<file path="src/rtl/tx_crc16_append_pkg.sv">
// Shared CRC16 definitions for the USB transmit generator and receive checker.
// Optional build macro TX_CRC16_STALL_EN (see tx_crc16_append.sv).
package crc16_pkg;

   typedef enum logic [1:0] {
      IDLE = 2'd0,
      DATA = 2'd1,
      CRC  = 2'd2,
      DONE = 2'd3
   } crc16_state_e;

   localparam logic [15:0] CRC16_POLY     = 16'h8005;
   localparam logic [15:0] CRC16_INIT     = 16'hFFFF;
   // Remainder left after payload plus complemented CRC run through a fresh LFSR.
   localparam logic [15:0] CRC16_RESIDUAL = 16'h800D;

   // One serial step, MSB-first, x^16 term implied by the shift-out of bit 15.
   function automatic logic [15:0] crc16_step(input logic [15:0] crc,
                                              input logic        din,
                                              input logic [15:0] poly);
      logic fb;
      fb = din ^ crc[15];
      return {crc[14:0], 1'b0} ^ (fb ? poly : 16'h0000);
   endfunction

endpackage

</file>
<file path="src/rtl/tx_crc16_append_if.sv">
// Handshake/bus bundle between the packet serializer and tx_crc16_append.
// s_en exists only when TX_CRC16_STALL_EN is defined.
interface tx_crc16_append_if;
`ifdef TX_CRC16_STALL_EN
   logic        s_en;
`endif
   logic        crc16_start;
   logic        s_in;
   logic        crc16_ack;
   logic        s_out;
   logic        out_valid;
   logic        crc16_busy;
   logic        crc16_done;
   logic [15:0] crc16_val;

   // Upstream/downstream side that drives the generator.
   modport master (
`ifdef TX_CRC16_STALL_EN
      output s_en,
`endif
      output crc16_start, s_in, crc16_ack,
      input  s_out, out_valid, crc16_busy, crc16_done, crc16_val
   );

   // The generator itself.
   modport slave (
`ifdef TX_CRC16_STALL_EN
      input  s_en,
`endif
      input  crc16_start, s_in, crc16_ack,
      output s_out, out_valid, crc16_busy, crc16_done, crc16_val
   );
endinterface

</file>
<file path="src/rtl/tx_crc16_append_lfsr.sv">
// crc16_lfsr: 16-bit serial CRC LFSR with synchronous load and enable.
// Used by both the transmit generator and the receive checker so the two
// ends run the identical algorithm.
import crc16_pkg::*;

module crc16_lfsr #(
   parameter logic [15:0] POLY = CRC16_POLY,
   parameter logic [15:0] INIT = CRC16_INIT
) (
   input  logic        clk,
   input  logic        rst_n,
   input  logic        load_i,
   input  logic        en_i,
   input  logic        din_i,
   output logic [15:0] crc_o
);

   logic [15:0] crc_q;
   logic [15:0] crc_d;

   assign crc_d = crc16_step(crc_q, din_i, POLY);
   assign crc_o = crc_q;

   // Seed on load, otherwise shift one bit per enabled cycle.
   always_ff @(posedge clk) begin
      if (!rst_n)      crc_q <= INIT;
      else if (load_i) crc_q <= INIT;
      else if (en_i)   crc_q <= crc_d;
   end

endmodule

</file>
<file path="src/rtl/tx_crc16_append.sv">
// tx_crc16_append: forwards a DATA_BITS serial payload and appends the
// complemented CRC16, MSB first. Optional macro TX_CRC16_STALL_EN adds a
// bus s_en input that freezes the packet while low.
import crc16_pkg::*;

module tx_crc16_append #(
   parameter int          DATA_BITS = 64,
   parameter logic [15:0] POLY      = CRC16_POLY,
   parameter logic [15:0] INIT      = CRC16_INIT
) (
   input  logic               clk,
   input  logic               rst_n,
   tx_crc16_append_if.slave   bus
);

   localparam logic [7:0] LAST_DATA = 8'(DATA_BITS - 1);

   crc16_state_e state_q;
   logic [7:0]   cnt_q;
   logic [15:0]  val_q;
   logic         busy_q;
   logic         done_q;
   logic [15:0]  lfsr_q;
   logic [15:0]  lfsr_d;
   logic         adv;
   logic         lfsr_load;
   logic         lfsr_en;
   logic         s_out_d;
   logic         valid_d;

`ifdef TX_CRC16_STALL_EN
   assign adv = bus.s_en;
`else
   assign adv = 1'b1;
`endif

   assign lfsr_load = (state_q == IDLE) && bus.crc16_start;
   assign lfsr_en   = (state_q == DATA) && adv;
   // Value the LFSR takes after absorbing the current bit; latched on the last bit.
   assign lfsr_d    = crc16_step(lfsr_q, bus.s_in, POLY);

   crc16_lfsr #(.POLY(POLY), .INIT(INIT)) u_lfsr (
      .clk    (clk),
      .rst_n  (rst_n),
      .load_i (lfsr_load),
      .en_i   (lfsr_en),
      .din_i  (bus.s_in),
      .crc_o  (lfsr_q)
   );

   // Packet sequencer: counter cleared on every state exit, stalls hold everything.
   always_ff @(posedge clk) begin
      if (!rst_n) begin
         state_q <= IDLE;
         cnt_q   <= 8'd0;
         val_q   <= 16'h0000;
         busy_q  <= 1'b0;
         done_q  <= 1'b0;
      end else begin
         case (state_q)
            IDLE: if (bus.crc16_start) begin
               state_q <= DATA;
               cnt_q   <= 8'd0;
               busy_q  <= 1'b1;
            end
            DATA: if (adv) begin
               if (cnt_q == LAST_DATA) begin
                  val_q   <= ~lfsr_d;
                  cnt_q   <= 8'd0;
                  state_q <= CRC;
               end else begin
                  cnt_q <= cnt_q + 8'd1;
               end
            end
            CRC: if (adv) begin
               if (cnt_q == 8'd15) begin
                  cnt_q   <= 8'd0;
                  state_q <= DONE;
                  busy_q  <= 1'b0;
                  done_q  <= 1'b1;
               end else begin
                  cnt_q <= cnt_q + 8'd1;
               end
            end
            DONE: if (bus.crc16_ack) begin
               state_q <= IDLE;
               done_q  <= 1'b0;
            end
            default: begin
               state_q <= IDLE;
               cnt_q   <= 8'd0;
               busy_q  <= 1'b0;
               done_q  <= 1'b0;
            end
         endcase
      end
   end

   // Output mux: payload passes straight through, CRC bits come from the latch.
   always_comb begin
      s_out_d = 1'b0;
      valid_d = 1'b0;
      if (adv) begin
         case (state_q)
            DATA: begin
               s_out_d = bus.s_in;
               valid_d = 1'b1;
            end
            CRC: begin
               s_out_d = val_q[4'd15 - cnt_q[3:0]];
               valid_d = 1'b1;
            end
            default: begin
               s_out_d = 1'b0;
               valid_d = 1'b0;
            end
         endcase
      end
   end

   assign bus.s_out      = s_out_d;
   assign bus.out_valid  = valid_d;
   assign bus.crc16_busy = busy_q;
   assign bus.crc16_done = done_q;
   assign bus.crc16_val  = val_q;

endmodule

</file>
<file path="src/flat_wrapper.sv">
// flat-port wrapper written by rule: the top's interface ports become plain ports
module tx_crc16_append_flat 
#(
   parameter int          DATA_BITS = 64,
   parameter logic [15:0] POLY      = CRC16_POLY,
   parameter logic [15:0] INIT      = CRC16_INIT
)
  (clk, rst_n, bus_crc16_start, bus_s_in, bus_crc16_ack, bus_s_out, bus_out_valid, bus_crc16_busy, bus_crc16_done, bus_crc16_val);
  tx_crc16_append_if bus_i ();
  input  logic clk;
  input  logic rst_n;
  input wire logic [$bits(bus_i.crc16_start)-1:0] bus_crc16_start;
  input wire logic [$bits(bus_i.s_in)-1:0] bus_s_in;
  input wire logic [$bits(bus_i.crc16_ack)-1:0] bus_crc16_ack;
  output wire logic [$bits(bus_i.s_out)-1:0] bus_s_out;
  output wire logic [$bits(bus_i.out_valid)-1:0] bus_out_valid;
  output wire logic [$bits(bus_i.crc16_busy)-1:0] bus_crc16_busy;
  output wire logic [$bits(bus_i.crc16_done)-1:0] bus_crc16_done;
  output wire logic [$bits(bus_i.crc16_val)-1:0] bus_crc16_val;
  assign bus_i.crc16_start = bus_crc16_start;
  assign bus_i.s_in = bus_s_in;
  assign bus_i.crc16_ack = bus_crc16_ack;
  assign bus_s_out = bus_i.s_out;
  assign bus_out_valid = bus_i.out_valid;
  assign bus_crc16_busy = bus_i.crc16_busy;
  assign bus_crc16_done = bus_i.crc16_done;
  assign bus_crc16_val = bus_i.crc16_val;
  tx_crc16_append #(.DATA_BITS(DATA_BITS), .POLY(POLY), .INIT(INIT)) u_core (.clk(clk), .rst_n(rst_n), .bus(bus_i));
endmodule
</file>
<file path="config.mk">
export PLATFORM = asap7
export DESIGN_NAME = tx_crc16_append_flat
export DESIGN_NICKNAME = d
export VERILOG_FILES = /design/src/rtl/tx_crc16_append_pkg.sv /design/src/rtl/tx_crc16_append_if.sv /design/src/rtl/tx_crc16_append_lfsr.sv /design/src/rtl/tx_crc16_append.sv /design/src/flat_wrapper.sv
export SDC_FILE = /design/constraint.sdc
export NUM_CORES = 1
export LEC_CHECK = 0
export BUFFER_PORTS_ARGS = -buffer_cell BUFx3_ASAP7_75t_R
export CORE_MARGIN = 1
export CORE_UTILIZATION = 30
export CORNER = TC
export DETAILED_ROUTE_END_ITERATION = 12
export PLACE_DENSITY = 0.58
export SLEW_MARGIN = 30
export SYNTH_ARGS = -nofsm -noshare
export SYNTH_HDL_FRONTEND = slang
export SYNTH_SLANG_ARGS = --single-unit
</file>
<file path="constraint.sdc">
# times in ps, capacitances in fF
create_clock -name clk -period 270 [get_ports clk]
set_input_delay 13.5 -clock clk [delete_from_list [all_inputs] [get_ports clk]]
set_output_delay 13.5 -clock clk [all_outputs]
set_load 1 [all_outputs]
</file>
# [After elaboration in Yosys (flattened, before gate mapping)]
# Cells that the tools add are included.
[classes] n_eq_ne=9 n_lt_le_gt_ge=1 n_bitwise=4 reduce_logical=12 n_addsub=2 mux=20
[op_table] op="2-to-1 mux 8 bit" count=3
[op_table] op="one-hot mux 8 bit (3 select lines)" count=1
[op_table] op="2-to-1 mux 16 bit" count=1
[op_table] op="inverter 16 bit" count=1
[op_table] op="XOR 16 bit" count=1
[op_table] op="adder 8 x 1 -> 8 bit, second input constant" count=1
[op_table] op="equality test 8 x 4 -> 1 bit, second input constant" count=1
[op_table] op="equality test 8 x 6 -> 1 bit, second input constant" count=1
[op_table] op="2-to-1 mux 2 bit" count=4
[op_table] op="one-hot mux 2 bit (4 select lines)" count=1
[op_table] op="2-to-1 mux 1 bit" count=6
[op_table] op="!= test 2 bit, second input constant" count=3
[op_table] op="one-hot mux 1 bit (2 select lines)" count=3
[op_table] op="AND reduction 3 bit" count=2
[op_table] op="< comparator 4 x 5 -> 1 bit, second input constant" count=1
[op_table] op="binary-select mux 1 bit (select 4 bit)" count=1
[op_table] op="equality test 2 bit, second input constant" count=2
[op_table] op="AND reduction 2 bit" count=2
[op_table] op="AND reduction 4 bit" count=1
[op_table] op="nonzero test 2 bit" count=2
[op_table] op="OR reduction 2 bit" count=2
[op_table] op="subtractor 4 bit, first input constant" count=1
[op_table] op="nonzero test 3 bit" count=1
[op_table] op="equality test 2 x 1 -> 1 bit, second input constant" count=1
[op_table] op="5 further kinds" count=5
[word_totals] word_cells=54 inputBits=5 register_bits=44 out_inout_bits=20

# [Depth between registers and ports, before layout]
# Gate-level depths: netlist of run 1.
[logic_depth] word_depth=4 ltp_mapped=8 depth_no_buf=5

# [By module]
# From an unflattened synthesis of run 1, not the netlist that was laid out.
[hier_totals] cells_unflattened=302 area_unflattened_um2=35.240
[by_module_without_submodules] module="tx_crc16_append" n_inst=1 seq_area_each_um2=8.165 cells_each=198 area_per_inst_um2=23.007
[by_module_without_submodules] module="crc16_lfsr" n_inst=1 seq_area_each_um2=4.666 cells_each=104 area_per_inst_um2=12.233

# [Worst setup path after synthesis of run 1]
# OpenSTA, ideal clock, no wires.
[synth_timing] path_kind="flip-flop to flip-flop" startpoint="register u_core.cnt_q[2]" endpoint="register u_core.val_q[12], in the netlist u_core.bus.crc16_val[12]" path_stages_with_launch=9 n_path_buf=3 setup_slack_ps=-29.8 period_less_slack_ps=299.8 setup_time_ps=20.2 required_ps=249.8 arrival_time_ps=279.6 cell_sequence="DFFHQNx1 -> BUFx6f -> OR4x1 -> OR5x1 -> OR2x2 -> BUFx6f -> BUFx6f -> NAND2x1 -> OA211x2"
[synth_via] elab_chain_cells=2
[synth_rtl] item="start, declared" line="tx_crc16_append.sv:19" rtl="logic [7:0] cnt_q;"
[synth_rtl] item="start signal, assigned" line="tx_crc16_append.sv:72" rtl="cnt_q <= cnt_q + 8'd1;"
[synth_rtl] item="start signal, assigned" line="tx_crc16_append.sv:82" rtl="cnt_q <= cnt_q + 8'd1;"
[synth_rtl] item="equality test 8 x 6 -> 1 bit" line="tx_crc16_append.sv:67" rtl="if (cnt_q == LAST_DATA) begin"
[synth_rtl] item="AND reduction 2 bit (no line)"
[synth_rtl] item="end signal, assigned" line="tx_crc16_append.sv:68" rtl="val_q <= ~lfsr_d;"
[synth_rtl] item="end, declared" line="tx_crc16_append.sv:20" rtl="logic [15:0] val_q;"
# Every way passes these cells.
# A chain may end at the register's enable or synchronous reset.

# [Worst setup path in the final report of run 1]
[layout_timing] startpoint="register u_core.cnt_q[0]" endpoint="output bus_s_out"
[layout_via] elab_chain_cells=4
[layout_rtl] item="subtractor 4 bit" line="tx_crc16_append.sv:110" rtl="s_out_d = val_q[4'd15 - cnt_q[3:0]];"
[layout_rtl] item="binary-select mux 1 bit (select 4 bit)" line="tx_crc16_append.sv:110"
[layout_rtl] item="2-to-1 mux 1 bit (implied by the code)" line="tx_crc16_append.sv:110"
[layout_rtl] item="one-hot mux 1 bit (2 select lines)" line="tx_crc16_append.sv:104" rtl="case (state_q)"
[layout_rtl] item="end, declared" line="flat_wrapper.sv:15" rtl="output wire logic [$bits(bus_i.s_out)-1:0] bus_s_out;"
# Every way passes these cells. The select of a mux whose other input is x is not followed.

==> impl_metrics.json, run 1 <==
{
  "outcome": "complete, but fails checks",
  "failed_checks": "setup timing",
  "crit_chain": "BUFx6f -> BUFx6f -> NAND2x1 -> OA21x2 -> OR3x1 -> AND5x1 -> OR3x1 -> BUFx3",
  "ys_seq_elements": 44,
  "final_util_pct": 37.8,
  "vias_per_cell": 5.78,
  "max-slew-margin-rel_pct": 79.1,
  "cpMaxStageDelayCell": "DFFHQNx1",
  "grtUsagem2_pct": 10.9,
  "setup_viol": 16,
  "area_growth_pct": 21.8,
  "yosysTopAreaCellShare_pct": 40.6,
  "r2r_end": "u_core.bus.crc16_val[9]",
  "tritoncts": "done",
  "globalRoutem3Util_pct": 9.76,
  "nets": 300,
  "first_pass_iters": 3,
  "max_cap_violations": 0,
  "num_rows": 37,
  "timing.fmax_ghz": 3.24,
  "clk_path_buf_depth": 2,
  "hold_end": "u_core.cnt_q[3]",
  "synth_nets": 253,
  "vias": 2132,
  "cts_made_buffers": 5,
  "ant_nets": 0,
  "cts_root_buf": "BUFx2",
  "endpoint_kind": "output pin",
  "drt-total-wl_um": 586,
  "yosysTopAreaCell": "DFFHQNx1",
  "dp_worst_setup_slack_ps": 9.21,
  "worstHoldStart": "bus_crc16_start",
  "grt_use_total_pct": 4.87,
  "clkSinkCount": 44,
  "holdPathStages": 4,
  "crit_cells": 8,
  "yosys_warnings": 1,
  "grt_overflow": 0,
  "ctsHtreeMaxLevel": 2,
  "diodes": 0,
  "power_leakage_nw": 39.9,
  "initial_core_util_pct": 31.0,
  "worstPathMaxFanout": 5,
  "required_ps": 257,
  "hold_viol_final": 0,
  "rsz0062_at_grt": "yes",
  "grt_pass1_wl_um": 951,
  "syn-cell-area_um2": 31.6,
  "r2r_slack_ps": -12,
  "grt_pass1_vias": 2020,
  "core_um2": 102,
  "die_area_um2": 150,
  "tightest_slew_ps": 66.8,
  "gp_congestion": 0.514,
  "skew_ps": 4.63,
  "grt_start_max_net_pins": 25,
  "yosys-top-cells-area": "DFFHQNx1, NAND2x1, OA211x2, AO21x1, INVx1",
  "critPathMaxStageDelay_ps": 69,
  "finalWorstSetupSlack_ps": -39.0,
  "cts.clk_slew.worst_paths_ps": 36,
  "startpoint_type": "register",
  "worstSkewPairLatency_ps": 54,
  "syn_inst": 248,
  "wl_m4_um": 26,
  "r2r_start": "u_core.cnt_q[0]",
  "fillCellCount": 523,
  "crit_family": "simple AND/OR/NAND/NOR gates",
  "drive_above_1_share_pct": 40.0,
  "die_h_um": 12.3,
  "grt.busiest_layer": "M2",
  "m4_usage_pct": 1.15,
  "arrival_ps": 296,
  "io_buffers": 24,
  "top_level_ports": 25,
  "finalSetupTns_ps": -161,
  "min-delay-path-class": "primary input to register",
  "route.m3.wl_um": 299,
  "period_needed_ps": 309,
  "timing.final.crit_share_pct": 114,
  "drv_slew": 0,
  "peakVddDrop_mv": 5.61,
  "dieWidth_um": 12.3,
  "power_density_nw_per_um2": 14800,
  "crit_buf_inv": 3,
  "critical_path_class": "register to output pin",
  "wl_m2_um": 238,
  "post_synth.cell_area_avg_um2": 0.127,
  "seq_area_frac_synth_pct": 40.6,
  "yosysUniqueCellTypes": 29,
  "drt_iter0_drc": 31,
  "place_hpwl_um": 408,
  "drc": 0,
  "wl_per_cell_um": 1.59,
  "r2r_cells": 6
}
==> cells in the mapped netlist <==
master / number
INVx1: 28
OAI21x1: 6
AND5x1: 1
AND3x1: 4
AOI22x1: 1
OA21x2: 5
BUFx12f: 1
BUFx6f: 3
NAND2x1: 57
OR3x1: 9
AO21x1: 19
INVx2: 1
AOI21x1: 1
OR5x1: 3
OA211x2: 21
BUFx4f: 1
AND4x1: 3
AO22x1: 1
AND2x2: 12
DFFHQNx1: 44
AOI211x1: 1
XOR2x2: 2
OR4x1: 3
BUFx2: 10
OR2x2: 2
XNOR2x2: 6
NOR3x1: 1
BUFx3: 1
NOR2x1: 1
==> metal layers <==
layer,part of all wire (%),vias to the layer above
M7,0,-
M6,0,0
M5,3.6,0
M4,4.4,23
M3,51,57
M2,41,1144
M1,-,908
==> cell type report <==
cell class              count  area, µm²  share of cell area, %
clock buffers               7      0.642                   1.67
inverters                  29       1.31                   3.41
multi-input cells         159       16.1                   41.9
flip-flops and latches     44       12.8                   33.3
well taps                  74       2.16                   5.61
repair buffers             56       5.44                   14.1
==> layout by cell type (no fill, tap or decap), drive strengths merged, types with 4 or more instances in the layout <==
| cell | count |
|---|---|
| OA21 | 5 |
| DFFHQN | 44 |
| INV | 29 |
| AND2 | 12 |
| OR3 | 9 |
| AND3 | 4 |
| NAND2 | 57 |
| OAI21 | 6 |
| OA211 | 21 |
| XNOR2 | 6 |
| BUF | 63 |
| AO21 | 19 |
==> where the power goes <==
group | total (mW) | switching (mW) | internal (mW)
Clock | 0.0963 | 0.0582 | 0.0381
Sequential | 0.220 | 0.00919 | 0.210
Combinational | 0.256 | 0.130 | 0.126
==> worst register-to-register path, delay by kind of cell, from the launching register on <==
family                 cells  stage delay (ps)
AND/OR/NAND/NOR            4              146
buffers and inverters      1               28
AO/OA/AOI/OAI              1               28
flip-flops                 1               69
==> per-stage QoR <==
step / hold WS (ps) / cell area (µm²) / total power [mW] / cells
finish: 4.65 / 38.5 / 0.571 / 369
detailed placement: 52.0 / 35.9 / 0.447 / 347
CTS: 3.15 / 37.9 / 0.569 / 364
global route: 2.08 / 38.5 / 0.591 / 369
global placement: 52.0 / 35.9 / 0.447 / 347
floorplan: 30.3 / 31.7 / 0.403 / 248
==> how the worst max path moves through the flow <==
| stage | start | end | slack, ps |
|---|---|---|---|
| global route | u_core.cnt_q[0] | bus_s_out | -50 |
| CTS | u_core.cnt_q[0] | bus_s_out | -40 |
| floorplan | u_core.cnt_q[1] | u_core.bus.crc16_val[12] | -22 |
| global placement | u_core.cnt_q[0] | bus_s_out | 10 |
| finish | u_core.cnt_q[0] | bus_s_out | -39 |
| detailed placement | u_core.cnt_q[1] | u_core.bus.crc16_val[6] | 9 |
==> sequential cells by signal (all words and copies together), names as in the netlist <==
name and count:
u_core.bus.crc16_busy 1, u_core.bus.crc16_done 1, u_core.state_q 2, u_core.bus.crc16_val 16
u_core.cnt_q 8, u_core.u_lfsr.crc_o 16
==> cell families after synthesis <==
family / share of synthesized area, %
flip-flops: 40.6
XOR/XNOR: 4.06
AO/OA/AOI/OAI: 18.6
buffers and inverters: 9.23
AND/OR/NAND/NOR: 27.5
==> timing repair <==
action	in CTS	in global routing
hold endpoints to repair	6	0
endpoints found under the setup margin	2	27
pin swaps	4	9
cloned	1	3
gates resized for setup	9	8
setup buffers	5	2
hold buffers	4	0
(Power assumes the default switching activity.)
==> run 2, diff against run 1 <==
--- a/config.mk
+++ b/config.mk
@@ -5,6 +5,7 @@
 export SDC_FILE = /design/constraint.sdc
 export NUM_CORES = 1
 export LEC_CHECK = 0
+export ABC_AREA = 1
 export BUFFER_PORTS_ARGS = -buffer_cell BUFx3_ASAP7_75t_R
 export CORE_MARGIN = 1
 export CORE_UTILIZATION = 30
==> impl_metrics.json, run 2 <==
{
  "die_h_um": 12.7,
  "rsz0062_at_grt": "yes",
  "initial_core_util_pct": 30.5,
  "ys_seq_elements": 44,
  "die_area_um2": 160,
  "startpoint_type": "register",
  "peakVddDrop_mv": 5.61,
  "grt_pass1_wl_um": 1010,
  "crit_family": "simple AND/OR/NAND/NOR gates",
  "period_needed_ps": 294,
  "grt_use_total_pct": 4.83,
  "critPathMaxStageDelay_ps": 57,
  "yosysUniqueCellTypes": 24,
  "drv_slew": 0,
  "tightest_slew_ps": 148,
  "drt_iter0_drc": 69,
  "top_level_ports": 25,
  "synth_nets": 283,
  "first_pass_iters": 5,
  "clk_path_buf_depth": 2,
  "max-slew-margin-rel_pct": 53.8,
  "yosysTopAreaCellShare_pct": 37.6,
  "post_synth.cell_area_avg_um2": 0.123,
  "vias": 2291,
  "endpoint_kind": "output pin",
  "worstHoldStart": "bus_crc16_start",
  "synth_commonest_cells": "INVx1, DFFHQNx1, NAND2x1, NOR2x1, AOI21x1",
  "nets": 329,
  "num_rows": 39,
  "io_buffers": 24,
  "seq_area_frac_synth_pct": 37.6,
  "yosysTopAreaCell": "DFFHQNx1",
  "mostFrequentLayoutCells": "INVx1, DFFHQNx1, BUFx3",
  "final_common_cell": "INVx1",
  "ant_nets": 0,
  "power_density_nw_per_um2": 18600,
  "crit_chain": "BUFx3 -> NOR2x2 -> BUFx6f -> AOI21x1 -> NAND2x1 -> NOR2x1 -> NOR2x1 -> OAI21x1 -> NAND2x1 -> BUFx3",
  "required_ps": 257,
  "skew_ps": 3.55,
  "area_growth_pct": 18.4,
  "syn_inst": 278,
  "yosysMostFrequentCell": "INVx1",
  "vias_per_cell": 5.70,
  "yosys-top-cells-area": "DFFHQNx1, NAND2x1, NOR2x1, AOI21x1, INVx1",
  "power_leakage_nw": 37.4,
  "clkSinkCount": 44,
  "crit_start": "u_core.cnt_q[1]",
  "critical_path_class": "register to output pin",
  "finalWorstSetupSlack_ps": -24.1,
  "cts.clk_slew.worst_paths_ps": 26,
  "worstSkewPairLatency_ps": 57,
  "tritoncts": "done",
  "dp_worst_setup_slack_ps": 13.1,
  "final_util_pct": 36.1,
  "arrival_ps": 281,
  "r2r_start": "u_core.cnt_q[2]",
  "setup_viol": 1,
  "syn-cell-area_um2": 34.1,
  "diodes": 0,
  "worstPathMaxFanout": 6,
  "holdPathStages": 5,
  "cts_made_buffers": 5,
  "hold_viol_final": 0,
  "failed_checks": "setup timing",
  "yosys_warnings": 1,
  "async_reset_ff_share_pct": 0,
  "drt-total-wl_um": 630,
  "dieWidth_um": 12.7,
  "r2r_cells": 5,
  "grt_pass1_vias": 2095,
  "grt_overflow": 0,
  "drc": 0,
  "crit_buf_inv": 3,
  "timing.fmax_ghz": 3.40,
  "max_cap_violations": 0,
  "core_um2": 112,
  "cts_root_buf": "BUFx4",
  "wl_per_cell_um": 1.57,
  "crit_cells": 10,
  "gp_congestion": 0.538,
  "synth_ff_type": "DFFHQNx1",
  "place_hpwl_um": 485,
  "outcome": "complete, but fails checks",
  "grt_start_max_net_pins": 24,
  "drive_above_1_share_pct": 31.5,
  "power_uw": 753,
  "ctsHtreeMaxLevel": 2,
  "timing.final.crit_share_pct": 109,
  "cpMaxStageDelayCell": "DFFHQNx1",
  "min-delay-path-class": "primary input to register"
}
[run 2: worst min-delay path: stages]
cell     delay, ps
BUFx2           15
BUFx3           16
INVx1            9
OR3x1           21
AOI21x1         11
[run 2: worst paths after layout]
| path | to | slack (ps) |
|---|---|---|
| worst min-delay path | u_core.bus.crc16_busy | 14 |
| worst max register to register | u_core.bus.crc16_val[11] | 19 |
| worst max-delay path | bus_s_out | -24 |
| worst min register to register | u_core.bus.crc16_done | 67 |
[run 2: cells by family (layout without fill, tap and decap cells)]
family / count (synthesis) / after routing / share of synthesized area, %
xor+xnor: 5 / 5 / 2.35
flops: 44 / 44 / 37.6
compound gates: 64 / 64 / 20.4
buf+inv: 60 / 105 / 10.6
simple gates: 105 / 106 / 29.1
[run 2: power by group]
group	switching (mW)	internal, mW
combinational	0.213	0.160
sequential	0.0218	0.249
clock	0.0616	0.0473
[run 2: timing repair]
action                                  4_1_cts  5_1_grt
endpoints found under the hold margin         7        0
setup buffers                                 2        1
pin swaps                                     2        2
cloned                                        0        1
endpoints found under the setup margin        1        3
resized for setup                             3        1
hold buffers                                  5        0
[run 2: area by class of cell]
type,instances,area (µm²)
clock buffer,7,0.744
multi-input combinational,175,17.9
tap,78,2.27
sequential,44,12.8
fill,560,71.6
inverter,48,2.14
timing repair buffer,50,4.53
[run 2: through the flow]
step                hold WS [ps]  std cells  setup TNS [ps]  cell area, µm²
floorplan                   29.5        278               0            34.1
CTS                         13.1        400           -25.3            40.1
detailed placement          45.4        386               0            38.7
global placement            45.6        386               0            38.7
finish                      13.6        402           -24.1            40.4
global route                14.2        402           -37.2            40.4
[run 2: layer usage]
layer | GRT usage (%) | wire (µm) | share of wire [%] | vias up
M5 | 1.44 | 18 | 2.9 | 0
M4 | 1.28 | 32 | 5.1 | 21
M3 | 8.95 | 297 | 47 | 70
M2 | 12.0 | 281 | 45 | 1231
M6 | 0 | 0 | 0 | 0
M1 | - | - | - | 969
M7 | 0 | 0 | 0 | -
==> run 3, diff against run 2 <==
--- a/config.mk
+++ b/config.mk
@@ -7,7 +7,7 @@
 export LEC_CHECK = 0
 export ABC_AREA = 1
 export BUFFER_PORTS_ARGS = -buffer_cell BUFx3_ASAP7_75t_R
-export CORE_MARGIN = 1
+export CORE_MARGIN = 3
 export CORE_UTILIZATION = 30
 export CORNER = TC
 export DETAILED_ROUTE_END_ITERATION = 12
==> impl_metrics.json, run 3 (same netlist as run 2, synthesis figures left out) <==
{
  "drt_iter0_drc": 43,
  "r2r_slack_ps": 11,
  "top_level_ports": 25,
  "wl_m2_um": 298,
  "nets": 327,
  "first_pass_iters": 4,
  "area_growth_pct": 17.6,
  "clk_path_buf_depth": 2,
  "timing.fmax_ghz": 3.40,
  "finalInstanceArea_um2": 40.2,
  "p_comb_share_pct": 48.3,
  "max-slew-margin-rel_pct": 50.4,
  "wl_per_cell_um": 1.65,
  "p_sw_share_pct": 39.2,
  "crit_buf_inv": 2,
  "power_leakage_nw": 37.2,
  "vias": 2274,
  "drc": 0,
  "drv_slew": 0,
  "final_common_cell": "INVx1",
  "core_um2": 109,
  "drive_above_1_share_pct": 31.6,
  "mostFrequentLayoutCells": "INVx1, DFFHQNx1, BUFx3",
  "dp_worst_setup_slack_ps": 15.7,
  "drt-total-wl_um": 660,
  "timing.final.crit_share_pct": 109,
  "critical_path_class": "register to output pin",
  "cts_made_buffers": 5,
  "io_buffers": 24,
  "die_area_um2": 278,
  "finalWorstSetupSlack_ps": -23.9,
  "pwr-share-clk_pct": 15.6,
  "dieWidth_um": 16.7,
  "crit_path_frequent_cell": "NAND2x1",
  "finalSetupTns_ps": -23.9,
  "endpoint_kind": "output pin",
  "worstSkewPairLatency_ps": 58,
  "whs_ps": 11.9,
  "outcome": "complete, but fails checks",
  "skew_ps": 3.34,
  "power_uw": 751,
  "cts.clk_slew.worst_paths_ps": 25,
  "period_needed_ps": 294,
  "seq_power_share_pct": 36.0,
  "cpMaxStageDelayCell": "DFFHQNx1",
  "wl_m4_um": 37,
  "setup_viol": 1,
  "route.m3.wl_um": 304,
  "gp_congestion": 0.533,
  "grt_use_total_pct": 2.91,
  "crit_family": "simple AND/OR/NAND/NOR gates",
  "ant_nets": 0,
  "ctsHtreeMaxLevel": 2,
  "grt_pass1_vias": 2047,
  "grt_pass1_wl_um": 1040,
  "num_rows": 38,
  "place_hpwl_um": 531,
  "worstPathMaxFanout": 7,
  "rsz0062_at_grt": "yes",
  "post_dp_cell_area_um2": 38.6,
  "initial_core_util_pct": 31.3,
  "grt_overflow": 0,
  "crit_chain": "BUFx3 -> NOR2x1 -> NAND2x1 -> NAND2x1 -> OAI21x1 -> NOR2x1 -> OAI21x1 -> NAND2x1 -> BUFx3",
  "failed_checks": "setup timing",
  "power.internal_uw": 457,
  "peakVddDrop_mv": 4.36,
  "vias_per_cell": 5.70,
  "tritoncts": "done",
  "cts_root_buf": "BUFx4",
  "tightest_slew_ps": 159,
  "max_cap_violations": 0,
  "clkSinkCount": 44,
  "required_ps": 257,
  "arrival_ps": 280,
  "startpoint_type": "register",
  "grt_start_max_net_pins": 24,
  "power_density_nw_per_um2": 18700,
  "diodes": 0,
  "hold_viol_final": 0,
  "min-delay-path-class": "primary input to register",
  "switchingPower_uw": 294,
  "die_h_um": 16.7,
  "critPathMaxStageDelay_ps": 58
}
run 3: cell count changes in the layout (fill, tap and decap cells not counted):
cell    before  now
BUFx10       0    1
INVx3        1    2
BUFx2        5    6
NOR3x1       4    3
BUFx6f       4    2
BUFx4f       2    1
run 3: final timing paths:
path,from,cells after the start,endpoint
setup / recovery,u_core.cnt_q[1],9,bus_s_out
hold / removal,bus_crc16_ack,5,u_core.bus.crc16_done
setup reg to reg,u_core.cnt_q[2],5,u_core.bus.crc16_val[13]
hold reg to reg,u_core.bus.crc16_done,2,u_core.bus.crc16_done
run 3: worst reg2reg max path, stage by stage, from the launching register on:
cell and delay (ps):
DFFHQNx1 70, NOR2x2 26, NAND2x2 31, NOR3x2 54, BUFx6f 43, OA211x2 33
run 3: per-layer routing:
metal / part of all wire [%] / global-route usage, % / vias to the layer above
M2: 45 / 6.90 / 1207
M4: 5.6 / 0.973 / 28
M5: 2.9 / 0.946 / 0
M3: 46 / 5.29 / 75
M7: 0 / 0 / -
M6: 0 / 0 / 0
M1: - / - / 964
run 3: power groups by stage:
| stage | sequential [mW] | combinational (mW) | clock (mW) |
|---|---|---|---|
| 3_5_place_dp | 0.282 | 0.351 | 0 |
| 4_1_cts | 0.271 | 0.361 | 0.120 |
| 2_1_floorplan | 0.279 | 0.312 | 0 |
| 3_3_place_gp | 0.281 | 0.352 | 0 |
| 5_1_grt | 0.273 | 0.385 | 0.126 |
| 6_report | 0.271 | 0.363 | 0.117 |
run 3: layout make-up:
| type | count | area (µm²) |
|---|---|---|
| Clock inverter | 1 | 0.0729 |
| Timing Repair Buffer | 49 | 4.36 |
| Fill cell | 550 | 69.0 |
| Inverter | 48 | 2.14 |
| Clock buffer | 7 | 0.787 |
| Tap cell | 76 | 2.22 |
| Sequential cell | 44 | 12.8 |
| Multi-Input combinational cell | 174 | 17.8 |
run 3: through the flow:
stage | util [%] | cells
floorplan | - | 278
finish | 36.8 | 399
global placement | 35.4 | 383
detailed placement | 35.4 | 383
global route | 36.8 | 399
CTS | 36.7 | 398
run 3: timing repair:
item | CTS | global route
hold buffers | 5 | 0
setup buffers | 2 | 1
gates resized for setup | 1 | 1
endpoints found under the hold margin | 6 | 0
endpoints found under the setup margin | 2 | 2
